`config.mk`:
```
export PLATFORM = asap7
export DESIGN_NAME = multicycle_control
export DESIGN_NICKNAME = d
export VERILOG_FILES = /design/src/rtl/control_pkg.sv /design/src/rtl/opcode_class.sv /design/src/rtl/multicycle_control.sv
export SDC_FILE = /design/constraint.sdc
export NUM_CORES = 1
export LEC_CHECK = 0
export BUFFER_PORTS_ARGS = -buffer_cell BUFx2_ASAP7_75t_R
export CAP_MARGIN = 20
export CORE_MARGIN = 1
export CORE_UTILIZATION = 30
export CORNER = TC
export CTS_CLUSTER_SIZE = 28
export DETAILED_ROUTE_END_ITERATION = 6
export PLACE_DENSITY = 0.55
export SYNTH_ARGS = -nofsm -noshare
export SYNTH_HDL_FRONTEND = slang
export SYNTH_SLANG_ARGS = --single-unit
export TNS_END_PERCENT = 100
```
`constraint.sdc`:
```
# times in ps, capacitances in fF
create_clock -name clk_i -period 350 [get_ports clk_i]
set_input_delay 70 -clock clk_i [delete_from_list [all_inputs] [get_ports clk_i]]
set_output_delay 70 -clock clk_i [all_outputs]
set_load 5 [all_outputs]
```
`src/rtl/control_pkg.sv`:
```
`default_nettype none
// ============================================================================
//  Module      : control_pkg
//  Description : Shared state encoding, opcode constants, ALU control codes
//                and the opcode class record for the multicycle controller.
//  Revision    : 1.0 - initial release
// ============================================================================
package control_pkg;

  // Controller states; codes 6 and 7 are unused and recover to IDLE.
  typedef enum logic [2:0] {
    ST_IDLE   = 3'd0,
    ST_FETCH  = 3'd1,
    ST_DECODE = 3'd2,
    ST_EXEC   = 3'd3,
    ST_MEM    = 3'd4,
    ST_WB     = 3'd5
  } state_e;

  // Major opcodes (instruction[6:0]).
  localparam logic [6:0] OP_R      = 7'b0110011;
  localparam logic [6:0] OP_IALU   = 7'b0010011;
  localparam logic [6:0] OP_LOAD   = 7'b0000011;
  localparam logic [6:0] OP_STORE  = 7'b0100011;
  localparam logic [6:0] OP_BRANCH = 7'b1100011;

  // ALU control encodings.
  localparam logic [1:0] ALU_ADD   = 2'b00;
  localparam logic [1:0] ALU_FUNCT = 2'b01;
  localparam logic [1:0] ALU_CMP   = 2'b10;

  // One-hot instruction class.
  typedef struct packed {
    logic r;
    logic ialu;
    logic load;
    logic store;
    logic branch;
    logic illegal;
  } op_class_t;

endpackage : control_pkg
`default_nettype wire

```
`src/rtl/opcode_class.sv`:
```
`default_nettype none
// ============================================================================
//  Module      : opcode_class
//  Description : Combinational one-hot classifier of the 7-bit major opcode.
//  Revision    : 1.0 - initial release
// ============================================================================
module opcode_class
  import control_pkg::*;
(
  input  logic [6:0] opcode_i,
  output op_class_t  class_o
);

  // Exactly one class bit is set; anything unrecognised is ILLEGAL.
  always_comb begin
    class_o = '0;
    case (opcode_i)
      OP_R:      class_o.r       = 1'b1;
      OP_IALU:   class_o.ialu    = 1'b1;
      OP_LOAD:   class_o.load    = 1'b1;
      OP_STORE:  class_o.store   = 1'b1;
      OP_BRANCH: class_o.branch  = 1'b1;
      default:   class_o.illegal = 1'b1;
    endcase
  end

endmodule : opcode_class
`default_nettype wire

```
`src/rtl/multicycle_control.sv`:
```
`default_nettype none
// ============================================================================
//  Module      : multicycle_control
//  Description : Multicycle processor control FSM (fetch/decode/exec/mem/wb)
//                with memory handshake and retired-instruction counter.
//  Revision    : 1.0 - initial release
// ============================================================================
module multicycle_control
  import control_pkg::*;
(
  input  logic        clk_i,
  input  logic        rst_i,
  input  logic        start_i,
  input  logic [6:0]  opcode_i,
  input  logic        branch_taken_i,
  input  logic        mem_ready_i,
  output logic        mem_req_o,
  output logic        mem_we_o,
  output logic        mem_addr_sel_o,
  output logic        ir_write_o,
  output logic        pc_write_o,
  output logic        pc_src_o,
  output logic [1:0]  alu_control_o,
  output logic        alu_src_2_o,
  output logic        reg_write_o,
  output logic        wb_sel_o,
  output logic        illegal_o,
  output logic        retired_o,
  output logic [31:0] instret_o,
  output logic [2:0]  state_o
);

  state_e      state_q, state_d;
  logic [31:0] instret_q, instret_d;
  op_class_t   op_cls;
  state_e      next_instr;
  logic        retire_evt;

  opcode_class u_opcode_class (
    .opcode_i (opcode_i),
    .class_o  (op_cls)
  );

  // Where a retiring instruction goes: keep running while start_i is held.
  assign next_instr = start_i ? ST_FETCH : ST_IDLE;

  // State and retired-count registers with synchronous active-low reset.
  always_ff @(posedge clk_i) begin
    if (!rst_i) begin
      state_q   <= ST_IDLE;
      instret_q <= '0;
    end else begin
      state_q   <= state_d;
      instret_q <= instret_d;
    end
  end

  // Next-state and Mealy output decode; every output defaults to 0.
  always_comb begin
    state_d        = state_q;
    mem_req_o      = 1'b0;
    mem_we_o       = 1'b0;
    mem_addr_sel_o = 1'b0;
    ir_write_o     = 1'b0;
    pc_write_o     = 1'b0;
    pc_src_o       = 1'b0;
    alu_control_o  = ALU_ADD;
    alu_src_2_o    = 1'b0;
    reg_write_o    = 1'b0;
    wb_sel_o       = 1'b0;
    illegal_o      = 1'b0;
    retire_evt     = 1'b0;

    case (state_q)
      ST_IDLE: begin
        if (start_i) state_d = ST_FETCH;
      end

      ST_FETCH: begin
        // Request is held with PC address until memory answers.
        mem_req_o = 1'b1;
        if (mem_ready_i) begin
          ir_write_o = 1'b1;
          pc_write_o = 1'b1;
          state_d    = ST_DECODE;
        end
      end

      ST_DECODE: begin
        if (op_cls.illegal) begin
          illegal_o  = 1'b1;
          retire_evt = 1'b1;
          state_d    = next_instr;
        end else begin
          state_d = ST_EXEC;
        end
      end

      ST_EXEC: begin
        if (op_cls.r) begin
          alu_control_o = ALU_FUNCT;
          state_d       = ST_WB;
        end else if (op_cls.ialu) begin
          alu_control_o = ALU_FUNCT;
          alu_src_2_o   = 1'b1;
          state_d       = ST_WB;
        end else if (op_cls.load || op_cls.store) begin
          alu_src_2_o = 1'b1;
          state_d     = ST_MEM;
        end else if (op_cls.branch) begin
          alu_control_o = ALU_CMP;
          pc_write_o    = branch_taken_i;
          pc_src_o      = branch_taken_i;
          retire_evt    = 1'b1;
          state_d       = next_instr;
        end else begin
          // Opcode changed under us; abandon the instruction.
          state_d = ST_IDLE;
        end
      end

      ST_MEM: begin
        // Address still comes from the ALU, so keep its controls steady.
        mem_req_o      = 1'b1;
        mem_addr_sel_o = 1'b1;
        mem_we_o       = op_cls.store;
        alu_src_2_o    = 1'b1;
        if (mem_ready_i) begin
          if (op_cls.store) begin
            retire_evt = 1'b1;
            state_d    = next_instr;
          end else begin
            state_d = ST_WB;
          end
        end
      end

      ST_WB: begin
        reg_write_o = 1'b1;
        wb_sel_o    = op_cls.load;
        retire_evt  = 1'b1;
        state_d     = next_instr;
      end

      default: state_d = ST_IDLE;
    endcase
  end

  // Counter wraps naturally at 32 bits.
  assign instret_d = instret_q + {31'd0, retire_evt};

  assign retired_o = retire_evt;
  assign instret_o = instret_q;
  assign state_o   = state_q;

endmodule : multicycle_control
`default_nettype wire

```
Yosys cells after proc, flatten, opt, wreduce, memory -nomap -nowiden --
Index checks and enable logic that the tools add are counted.
Storage, ports and cells: bits of input ports 12, word-level logic and storage cells 68, output and inout port bits 48, register bits after elaboration 35
Operators by class: add/subtract/negate cells 1, reductions and logical operators 5, multiplexer cells 47, eq/ne operators 13
Operators by type and width (number):
- $add 32x1->32 | 1
- $mux 1 | 30
- $mux 3 | 7
- $pmux 3 s6 | 1
- $eq 7x6->1 const B | 2
- $mux 2 | 6
- $eq 7x2->1 const B | 1
- $eq 7x5->1 const B | 1
- $eq 7x7->1 const B | 1
- $eq 3x2->1 const B | 2
- $eq 3x3->1 const B | 2
- $ne 2x2->1 const B | 3
- $reduce_or 5->1 | 1
- $pmux 1 s2 | 2
- $pmux 1 s4 | 1
- $eq 3x1->1 const B | 1
- $logic_not 3->1 | 1
- $reduce_and 3->1 | 1
- $reduce_or 2->1 | 1
- $logic_or 1x1->1 | 1

Longest topological paths before layout --
Gate-level depths: netlist (run 1).
word-level depth 8, gate-level depth with buffers 9, depth with buffers taken out 7

By module --
From an unflattened synthesis (run 1), not the netlist that was laid out.
Second synthesis, totals: cells, all modules 257, area, all modules 30.982 µm²
By module, submodules not included:
- multicycle_control | cells each 244, area an instance 29.904 µm², instances 1
- opcode_class | cells each 13, area an instance 1.079 µm², instances 1

Least setup slack after synthesis (run 1) --
Ideal clock, no wire load.
path type input port to output port, start point input port opcode_i[1], end point output port pc_write_o, slack 18.4 ps, cell stages on the path 5, data arrival time 261.6 ps, data required time 280.0 ps, buffers on the path 0, path through AND2x2 AND5x1 AND2x2 AND3x1 OR2x2
On the way: longest elaborated chain between the ends 7
RTL lines:
- from (decl) | line multicycle_control.sv:14 | input logic [6:0] opcode_i,
- $eq 7x7->1 (tied with other cells) | line opcode_class.sv:17 | case (opcode_i)
- $mux 1 | line opcode_class.sv:17
- $mux 1 / $logic_or 1x1->1 (equally long branches) | line multicycle_control.sv:110, multicycle_control.sv:107
- $mux 1 | line multicycle_control.sv:107 | end else if (op_cls.load || op_cls.store) begin
- $mux 1 | line multicycle_control.sv:103 | end else if (op_cls.ialu) begin
- $mux 1 * | line multicycle_control.sv:100 | if (op_cls.r) begin
- $pmux 1 s2 * | line multicycle_control.sv:74 | case (state_q)
- to (decl) | line multicycle_control.sv:21 | output logic pc_write_o,
Mark *: on every way between the ends. The rest lies on a longest branch, timed or not.

Final worst setup path (run 1) --
start point register state_q[0] (netlist: state_o[0]), end point output port retired_o
On the way: longest elaborated chain between the ends 2
RTL lines:
- from (decl) | line multicycle_control.sv:33 | state_e state_q, state_d;
- from (signal assigned) | line multicycle_control.sv:53 | state_q <= state_d;
- $eq 3x3->1 / $eq 3x2->1 (equally long branches) | line multicycle_control.sv:74
- $pmux 1 s4 * | line multicycle_control.sv:74
- to (decl) | line multicycle_control.sv:28 | output logic retired_o,
Marks and branches as above.

==> results of run 1 <==
timing repair:
item                       CTS  global route
pin swaps                    1             6
resized for setup            9            10
hold endpoints to repair     0             0
setup endpoints to repair    3             5
setup buffers                6             3
state kept, by name (all words and copies together), names as in the netlist:
| signal | cells |
|---|---|
| instret_o | 32 |
| state_o | 3 |
worst min path at each step:
stage	from	end	slack, ps	depth (start not counted)
CTS	start_i	state_o[0]	59	3
floorplan	instret_o[7]	instret_o[7]	57	1
global route	start_i	state_o[0]	58	3
global placement	instret_o[7]	instret_o[7]	61	1
detailed placement	instret_o[7]	instret_o[7]	61	1
finish	start_i	state_o[0]	60	3
worst max-delay path: cells and delay by family, from the launching register on:
family / cells / cell delay (ps)
AOI/OAI and AO/OA: 1 / 24
buffers and inverters: 2 / 28
DFF: 1 / 74
and+or+nand+nor: 3 / 92
report_power, final:
group          leakage (uW)  internal (uW)  total (uW)  switching, uW
sequential          0.00772            130         139           9.06
combinational        0.0323           84.8         191            106
clock               0.00126           50.3        91.3           41.0
area by class of cell:
type                            count  share of cell area
Multi-Input combinational cell    179               0.459
Inverter                           49              0.0558
Sequential cell                    35               0.253
Tap cell                           74              0.0533
Timing Repair Buffer               78               0.155
Clock buffer                        8              0.0241
through the flow:
step | power (uW) | std cells | utilization
6_report | 421 | 423 | 0.395
3_3_place_gp | 306 | 406 | 0.371
2_1_floorplan | 283 | 277 | -
4_1_cts | 407 | 420 | 0.387
3_5_place_dp | 306 | 406 | 0.371
5_1_grt | 433 | 423 | 0.395
cells in the final DEF, fill, tap and decap left out, types with 3 or more instances in the layout:
| master | synthesis | layout |
|---|---|---|
| NAND2x1 | 4 | 4 |
| AND3x1 | 19 | 16 |
| DFFHQNx1 | 35 | 34 |
| OR2x2 | 10 | 10 |
| OR4x2 | 5 | 5 |
| AND2x2 | 13 | 12 |
| BUFx2 | 5 | 61 |
| OA21x2 | 10 | 10 |
| BUFx10 | 0 | 3 |
| NOR2x1 | 5 | 5 |
| OAI21x1 | 18 | 18 |
| OR4x1 | 13 | 13 |
| INVx1 | 45 | 45 |
| BUFx3 | 4 | 17 |
| AND5x1 | 4 | 4 |
| OR5x1 | 4 | 4 |
| AO21x1 | 12 | 12 |
| AND3x4 | 0 | 3 |
| OR3x1 | 31 | 31 |
| BUFx6f | 3 | 4 |
| AOI21x1 | 9 | 9 |
| OA211x2 | 9 | 9 |
routing by layer:
layer	up-vias	wire length, um	part of all wire	global-route usage
M7	-	0	0	0
M6	0	0	0	0
M5	0	19	0.026	0.0153
M4	23	75	0.10	0.0299
M3	119	349	0.48	0.113
M2	1439	289	0.39	0.129
M1	1105	-	-	-
logic make-up after synthesis:
family	after synthesis	synth area share
buffers and inverters	63	0.113
flip-flops	35	0.319
AO/OA/AOI/OAI	64	0.225
XOR/XNOR	2	0.0100
AND/OR/NAND/NOR	113	0.333
==> impl_metrics.csv, run 1 <==
group,metric,value,unit
timing,worst_pin_slew,148,ps
timing,fin_crit,344,ps
floorplan,io_pins,60,
timing,finalSetupViolCount,0,
setup_path,critPathLaunch,"state_o[0]",
setup_path,r2r_end,"instret_o[31]",
power_and_ir_drop,ir_drop,2.60,mV
clock_network,clock-sinks,35,
finish,n_antenna_cell,0,
setup_path,crit_chain,"AND2x2 -> AND3x1 -> AOI221x1 -> AND2x4 -> INVx5 -> BUFx6f",
floorplan,die_area,152,um^2
yosys,yosysMostFrequentCell,"INVx1",
timing,rsz0062_at_grt,"true",
global_routing,grt_pass1_vias,2542,
yosys,synth_area,32.0,um^2
floorplan,fp.dieW,12.3,um
min_path,hp-class,"input pin to flop",
floorplan,start_util,0.312,
drt,ant_nets,0,
setup_path,rrSetupSlack,32,ps
drt,via_count,2686,
timing,hold_viol_final,0,
timing,worst_slack,5.55,ps
clock_network,htreeDepth,2,
clock_network,cts_buffer_depth,2,
clock_network,clk_pin_slew_worst_paths,37,ps
timing,drv_slew,0,
timing,timing.final.crit_share,0.984,
setup_path,worst-setup-path-type,"flop to output port",
clock_network,postCtsHoldBufs,0,
yosys,yosysUniqueCellTypes,34,
drt,wl_per_cell,1.73,um
setup_path,reg2reg_depth,6,
setup_path,crit_path_end,"retired_o",
floorplan,num_rows,37,
outcome,status,"finished clean",
finish,fin_nets,360,
yosys,yosysTopAreaCellShare,0.319,
finish,regArea,10.2,um^2
floorplan,die_h,12.3,um
timing,slew_headroom,0.538,
timing,hold-worst-slack,59.8,ps
setup_path,cpPeakStageDelay,74,ps
timing,fin_skew,5.89,ps
global_routing,grt_pass1_wl,1.16,mm
setup_path,cp_max_fo,5,
yosys,synth_largest_area_cell,"DFFHQNx1",
setup_path,critPathArrivalTime,274,ps
place,pre_cts_ws,20.7,ps
clock_network,clock_latency,54,ps
drt,routed_wl,733,um
finish,drive_above_1_share,0.427,
place,placed_cell_area,38.0,um^2
setup_path,cp_slowest_cell,"DFFHQNx1",
setup_path,r2r_start,"instret_o[10]",
timing,max_freq,2.90,GHz
yosys,ys_seq_elements,35,
finish,stdcell_area,40.5,um^2
yosys,yosysWarnings,1,
global_routing,overflow,0,
floorplan,coreArea,102,um^2
yosys,synth_area_leaders,"DFFHQNx1 (32%), OR3x1 (8.5%), OAI21x1 (6.6%)",
place,port_buffers,59,
run,cap_violations,0,
global_routing,grt_util_all_layers,0.0586,
drt,drc,0,
place,dp_hpwl,543,um
clock_network,cts_tree,"built",
yosys,synthTopCellsByCount,"INVx1 (45), DFFHQNx1 (35), OR3x1 (31), AND3x1 (19), OAI21x1 (18)",
setup_path,worst_ep_required_time,280,ps
finish,syn_to_final_growth,26.5,%
yosys,synthCells,277,
setup_path,start_kind,"flop",
yosys,syn-num-nets,289,
power_and_ir_drop,cellLeakagePower,0.0412,uW
yosys,synth_ff_type,"DFFHQNx1",
global_routing,grt_max_degree,35,
power_and_ir_drop,power_density,10400,nW/um^2
setup_path,crit_path_end_kind,"output port",
yosys,synthArstFlopShare,0,
place,finalWeightedCongestion,0.528,
drt,vias_per_cell,6.35,
drt,drtIter0Drc,30,
yosys,synth_area_per_cell,0.116,um^2
yosys,ys_seq_area_frac,0.319,
clock_network,numCtsBuffers,5,
clock_network,cts_root_buffer,"BUFx2",
finish,multi_input_area,18.6,um^2
finish,fillerInstances,546,
timing,fin_setup_tns,0,ps
drt,dr.pass1.iters,4,
Note: power is estimated with default switching activity, not from simulation.
==> run 2: changes to the inputs <==
Settings changed: ABC_AREA from default to 1.
==> run 2 against run 1 <==
Largest power group unchanged. Wire length rose by 7.9%. Cell area rose by 14%. Cell count rose by 13%. Sequential share of layout area fell by 3.0 points. Combinational power rose by 2%. Critical path depth rose by 2. Via count rose by 5.4%. Power fell by 4.3%.
==> impl_metrics.csv, run 2 <==
group,metric,value,unit
setup_path,rrSetupSlack,19,ps
setup_path,cp_max_fo,4,
yosys,synth_area_leaders,"DFFHQNx1 (28%), NAND3x1 (9.6%), AND3x1 (7.6%)",
yosys,synth_ff_type,"DFFHQNx1",
global_routing,grt_util_all_layers,0.0574,
yosys,yosysWarnings,1,
drt,via_count,2830,
power_and_ir_drop,seqPwrFrac,0.352,
finish,utilization,0.386,
clock_network,cts_root_buffer,"BUFx4",
yosys,synth_largest_area_cell,"DFFHQNx1",
power_and_ir_drop,power_density,8760,nW/um^2
global_routing,overflow,0,
drt,drtIter0Drc,56,
yosys,yosysUniqueCellTypes,29,
global_routing,grt_util_m4,0.0226,
yosys,ys_seq_area_frac,0.279,
floorplan,num_rows,40,
setup_path,critPathLaunch,"state_o[2]",
finish,multi_input_area,22.9,um^2
timing,rsz0062_at_grt,"true",
drt,ant_nets,0,
finish,syn_to_final_growth,25.6,%
global_routing,grt_pass1_vias,2742,
floorplan,die_area,170,um^2
power_and_ir_drop,p_sw_frac,0.384,
clock_network,cts_tree,"built",
power_and_ir_drop,clkPwrFrac,0.163,
min_path,hp-class,"input pin to flop",
timing,worst_pin_slew,85.8,ps
global_routing,use_m2,0.125,
setup_path,crit_path_end,"retired_o",
power_and_ir_drop,finalPower,403,uW
floorplan,coreArea,119,um^2
finish,fin_nets,411,
finish,largest_reg_flops,32,
drt,vias_per_cell,5.92,
floorplan,fp.dieW,13.0,um
timing,slew_headroom,0.732,
clock_network,clock-sinks,35,
finish,drive_above_1_share,0.339,
place,port_buffers,59,
setup_path,reg2reg_depth,11,
yosys,syn-num-nets,326,
yosys,yosysTopAreaCellShare,0.279,
yosys,synth_area,36.6,um^2
drt,drc,0,
yosys,synthArstFlopShare,0,
timing,timing.final.crit_share,0.984,
timing,drv_slew,0,
clock_network,clock_latency,55,ps
yosys,synthCells,314,
timing,hold_viol_final,0,
floorplan,die_h,13.0,um
yosys,ys_seq_elements,35,
finish,regArea,10.2,um^2
global_routing,grtUsagem3,0.117,
global_routing,grt_pass1_wl,1.25,mm
clock_network,postCtsHoldBufs,0,
timing,fin_skew,3.04,ps
place,dp_hpwl,661,um
setup_path,worst-setup-path-type,"flop to output port",
place,finalWeightedCongestion,0.539,
power_and_ir_drop,power_frac_comb,0.485,
timing,fin_crit,344,ps
setup_path,worst_ep_required_time,280,ps
yosys,synthTopCellsByCount,"INVx1 (64), DFFHQNx1 (35), AND3x1 (32), NOR2x1 (30), AOI21x1 (23)",
drt,routed_wl,791,um
drt,wl_per_cell,1.65,um
setup_path,r2r_end,"instret_o[18]",
global_routing,grt_busiest_layer,"M2",
outcome,status,"finished clean",
clock_network,clk_pin_slew_worst_paths,20,ps
power_and_ir_drop,switchingPower,155,uW
finish,stdcell_area,46.0,um^2
clock_network,numCtsBuffers,5,
clock_network,htreeDepth,2,
run,cap_violations,0,
power_and_ir_drop,ir_drop,2.30,mV
timing,finalSetupViolCount,0,
clock_network,cts_buffer_depth,2,
setup_path,crit_path_end_kind,"output port",
power_and_ir_drop,cellLeakagePower,0.0424,uW
global_routing,grt_max_degree,14,
timing,max_freq,2.90,GHz
floorplan,io_pins,60,
floorplan,start_util,0.308,
finish,n_antenna_cell,0,
setup_path,r2r_start,"state_o[0]",
drt,dr.pass1.iters,3,
yosys,yosysMostFrequentCell,"INVx1",
finish,final_cell_mix,"INVx1 (63), BUFx2 (58), DFFHQNx1 (34)",
finish,fillerInstances,624,
setup_path,start_kind,"flop",
finish,layout_commonest_cell,"INVx1",
power_and_ir_drop,p_int,248,uW
place,placed_cell_area,44.2,um^2
setup_path,critPathArrivalTime,274,ps
yosys,synth_area_per_cell,0.117,um^2
-- run 2: cell types whose count changed after synthesis, moves of 10 or more --
cell	previous run	this run
AOI21x1	9	23
OR4x1	13	1
AND3x1	19	32
OR2x2	10	0
OR3x1	31	5
NAND3x1	0	22
INVx1	45	64
NOR2x1	5	30
NAND2x1	4	20
-- run 2: final cells by class --
cell class,count,area share
Inverter,69,0.0701
Multi-Input combinational cell,203,0.499
Tap cell,80,0.0507
Clock buffer,6,0.0127
Sequential cell,35,0.222
Timing Repair Buffer,85,0.145
-- run 2: kinds of logic after synthesis --
| kind of cell | after synthesis | share of synthesized area |
|---|---|---|
| AO/OA/AOI/OAI | 58 | 0.174 |
| XOR/XNOR | 5 | 0.0235 |
| buffers and inverters | 76 | 0.105 |
| flip-flops | 35 | 0.279 |
| AND/OR/NAND/NOR | 140 | 0.419 |
-- run 2: routing by layer --
layer	up-vias	share of wire	routed length, um
M3	141	0.48	379
M6	0	0	0
M7	-	0	0
M5	0	0.032	25
M4	32	0.092	73
M2	1494	0.39	312
M1	1163	-	-
-- run 2: power by group through the flow --
stage / Clock (uW) / Sequential (uW) / Combinational, uW
6_report: 65.8 / 142 / 195
5_1_grt: 70.6 / 142 / 204
4_1_cts: 67.1 / 141 / 181
3_5_place_dp: 0 / 146 / 164
3_3_place_gp: 0 / 147 / 164
2_1_floorplan: 0 / 144 / 132
-- run 2: worst min-delay path by stage --
stage | cells past startpoint | to | slack (ps) | startpoint
after floorplan | 1 | instret_o[4] | 54 | instret_o[4]
after global placement | 1 | instret_o[4] | 57 | instret_o[4]
after detailed placement | 1 | instret_o[4] | 57 | instret_o[4]
after CTS | 3 | state_o[0] | 36 | start_i
after global routing | 3 | state_o[0] | 38 | start_i
final | 3 | state_o[0] | 37 | start_i
-- run 2: worst max-delay path, stage by stage (launching register included) --
cell	delay [ps]
DFFHQNx1	66
BUFx3	32
INVx6	10
AND3x4	29
INVx2	11
NOR3x1	20
NOR2x1	16
INVx1	11
BUFx3	23
-- run 2: stage by stage --
stage,cells,setup slack (ps),hold slack (ps),TNS [ps]
2_1_floorplan,314,-17.0,54.4,-148
3_3_place_gp,463,0.107,56.7,0
3_5_place_dp,463,-1.91,56.9,-4.08
4_1_cts,472,0.638,36.4,0
5_1_grt,478,-6.51,37.6,-7.94
6_report,478,5.67,36.9,0
-- run 2: what timing repair did --
action | CTS | global route
setup endpoints to repair | 4 | 9
pin swaps | 2 | 3
gates resized for setup | 9 | 2
setup buffers | 4 | 6
==> run 3: changes to the inputs <==
--- a/config.mk
+++ b/config.mk
@@ -19,2 +19 @@
 export SYNTH_SLANG_ARGS = --single-unit
-export TNS_END_PERCENT = 100
--- a/constraint.sdc
+++ b/constraint.sdc
@@ -4,2 +4,2 @@
 set_output_delay 70 -clock clk_i [all_outputs]
-set_load 5 [all_outputs]
+set_load 10 [all_outputs]
==> run 3 against run 2 <==
Critical path depth decreased by 2. Die area unchanged. Clock power increased by 31%. Flip-flop and latch count unchanged. Worst hold slack got worse by 2.1 ps. Clock-buffer cell count unchanged. Sequential power about the same. Maximum frequency increased by 1.0%. Worst setup slack improved by 3.5 ps. Critical path type unchanged. Cell count increased by 1.5%. Sequential share of layout area decreased by 0.50 points.
==> impl_metrics.csv, run 3 (same netlist as run 2, synthesis figures left out) <==
group,metric,value,unit
outcome,status,"finished clean",
timing,hold_viol_final,0,
run,cap_violations,0,
floorplan,die_area,170,um^2
timing,finalSetupViolCount,0,
setup_path,critPathArrivalTime,271,ps
drt,dr.pass1.iters,4,
timing,hold-worst-slack,34.8,ps
drt,drc,0,
timing,drv_slew,0,
clock_network,cts_buffer_depth,2,
timing,timing.final.crit_share,0.974,
finish,syn_to_final_growth,28.5,%
clock_network,numCtsBuffers,5,
finish,largest_reg_flops,32,
finish,regArea,10.2,um^2
global_routing,grt_pass1_vias,2836,
drt,vias_per_cell,5.76,
clock_network,clock-sinks,35,
clock_network,clk_pin_slew_worst_paths,25,ps
drt,drtIter0Drc,38,
timing,worst_pin_slew,88.5,ps
drt,routed_wl,812,um
timing,slew_headroom,0.723,
power_and_ir_drop,cellLeakagePower,0.0445,uW
setup_path,crit_path_end_kind,"output port",
finish,fin_cells,485,
finish,multi_input_area,23.1,um^2
finish,layout_commonest_cell,"INVx1",
finish,final_cell_mix,"INVx1 (63), BUFx2 (56), DFFHQNx1 (34)",
finish,fin_nets,416,
place,port_buffers,59,
floorplan,die_h,13.0,um
floorplan,coreArea,119,um^2
global_routing,grt_max_degree,19,
clock_network,cts_root_buffer,"BUFx4",
floorplan,num_rows,40,
min_path,hp-class,"input pin to flop",
drt,via_count,2795,
power_and_ir_drop,finalPower,460,uW
clock_network,clock_latency,57,ps
floorplan,fp.dieW,13.0,um
timing,rsz0062_at_grt,"false",
place,dp.cells,469,
global_routing,grt_util_all_layers,0.0597,
global_routing,overflow,0,
timing,max_freq,2.93,GHz
floorplan,io_pins,60,
setup_path,worst-setup-path-type,"flop to output port",
clock_network,htreeDepth,2,
setup_path,worst_ep_required_time,280,ps
place,finalWeightedCongestion,0.544,
drt,ant_nets,0,
power_and_ir_drop,power_density,9780,nW/um^2
setup_path,cp_max_fo,3,
finish,drive_above_1_share,0.356,
finish,utilization,0.395,
clock_network,postCtsHoldBufs,0,
floorplan,start_util,0.308,
setup_path,start_kind,"flop",
drt,wl_per_cell,1.67,um
global_routing,grt_pass1_wl,1.31,mm
finish,fillerInstances,649,
timing,fin_crit,341,ps
power_and_ir_drop,ir_drop,2.97,mV
finish,n_antenna_cell,0,
place,dp_hpwl,677,um
timing,fin_skew,3.63,ps
clock_network,cts_tree,"built",
[run 3: path summary, 6_finish.rpt]
check | to | depth (start not counted) | startpoint | slack, ps
worst max register to register | instret_o[24] | 13 | state_o[1] | 17
worst max-delay path | pc_write_o | 6 | state_o[1] | 9
worst min register to register | instret_o[4] | 1 | instret_o[4] | 58
worst min-delay path | state_o[0] | 3 | start_i | 35
[run 3: metal layers]
metal  global-route usage  routed length (um)
M7                      0                   0
M4                 0.0226                  59
M2                  0.129                 323
M5                 0.0150                  27
M6                      0                   0
M3                  0.123                 402
[run 3: per-stage QoR]
stage	cell area (um^2)	worst slack, ps	TNS [ps]
after CTS	46.3	0.743	0
final	47.0	9.20	0
after detailed placement	44.7	-2.90	-9.31
after floorplan	36.7	-29.2	-378
after global placement	44.7	-1.10	-2.88
after global routing	47.0	0.0587	0
[run 3: layout make-up]
cell class | instances | share of cell area
sequential | 35 | 0.217
clock inverter | 2 | 0.00372
multi-input combinational | 203 | 0.490
timing repair buffer | 90 | 0.155
clock buffer | 6 | 0.0152
inverter | 69 | 0.0688
tap | 80 | 0.0496
[run 3: repair_timing]
item / 4_1_cts / 5_1_grt
setup buffers: 7 / 2
resized for setup: 7 / 11
pin swaps: 1 / 6
setup endpoints to repair: 7 / 5
[run 3: critical path, cell delays in order (launching register included)]
cell and delay (ps):
DFFHQNx1 64, BUFx3 27, BUFx3 18, AND3x1 30, AND2x2 25, AO21x1 18
BUFx3 31
[run 3: power breakdown]
group | leakage (uW) | internal (uW) | switching [uW]
Sequential | 0.00773 | 131 | 7.53
Combinational | 0.0356 | 87.4 | 148
Clock | 0.00111 | 40.8 | 45.5
Total | 0.0445 | 259 | 201
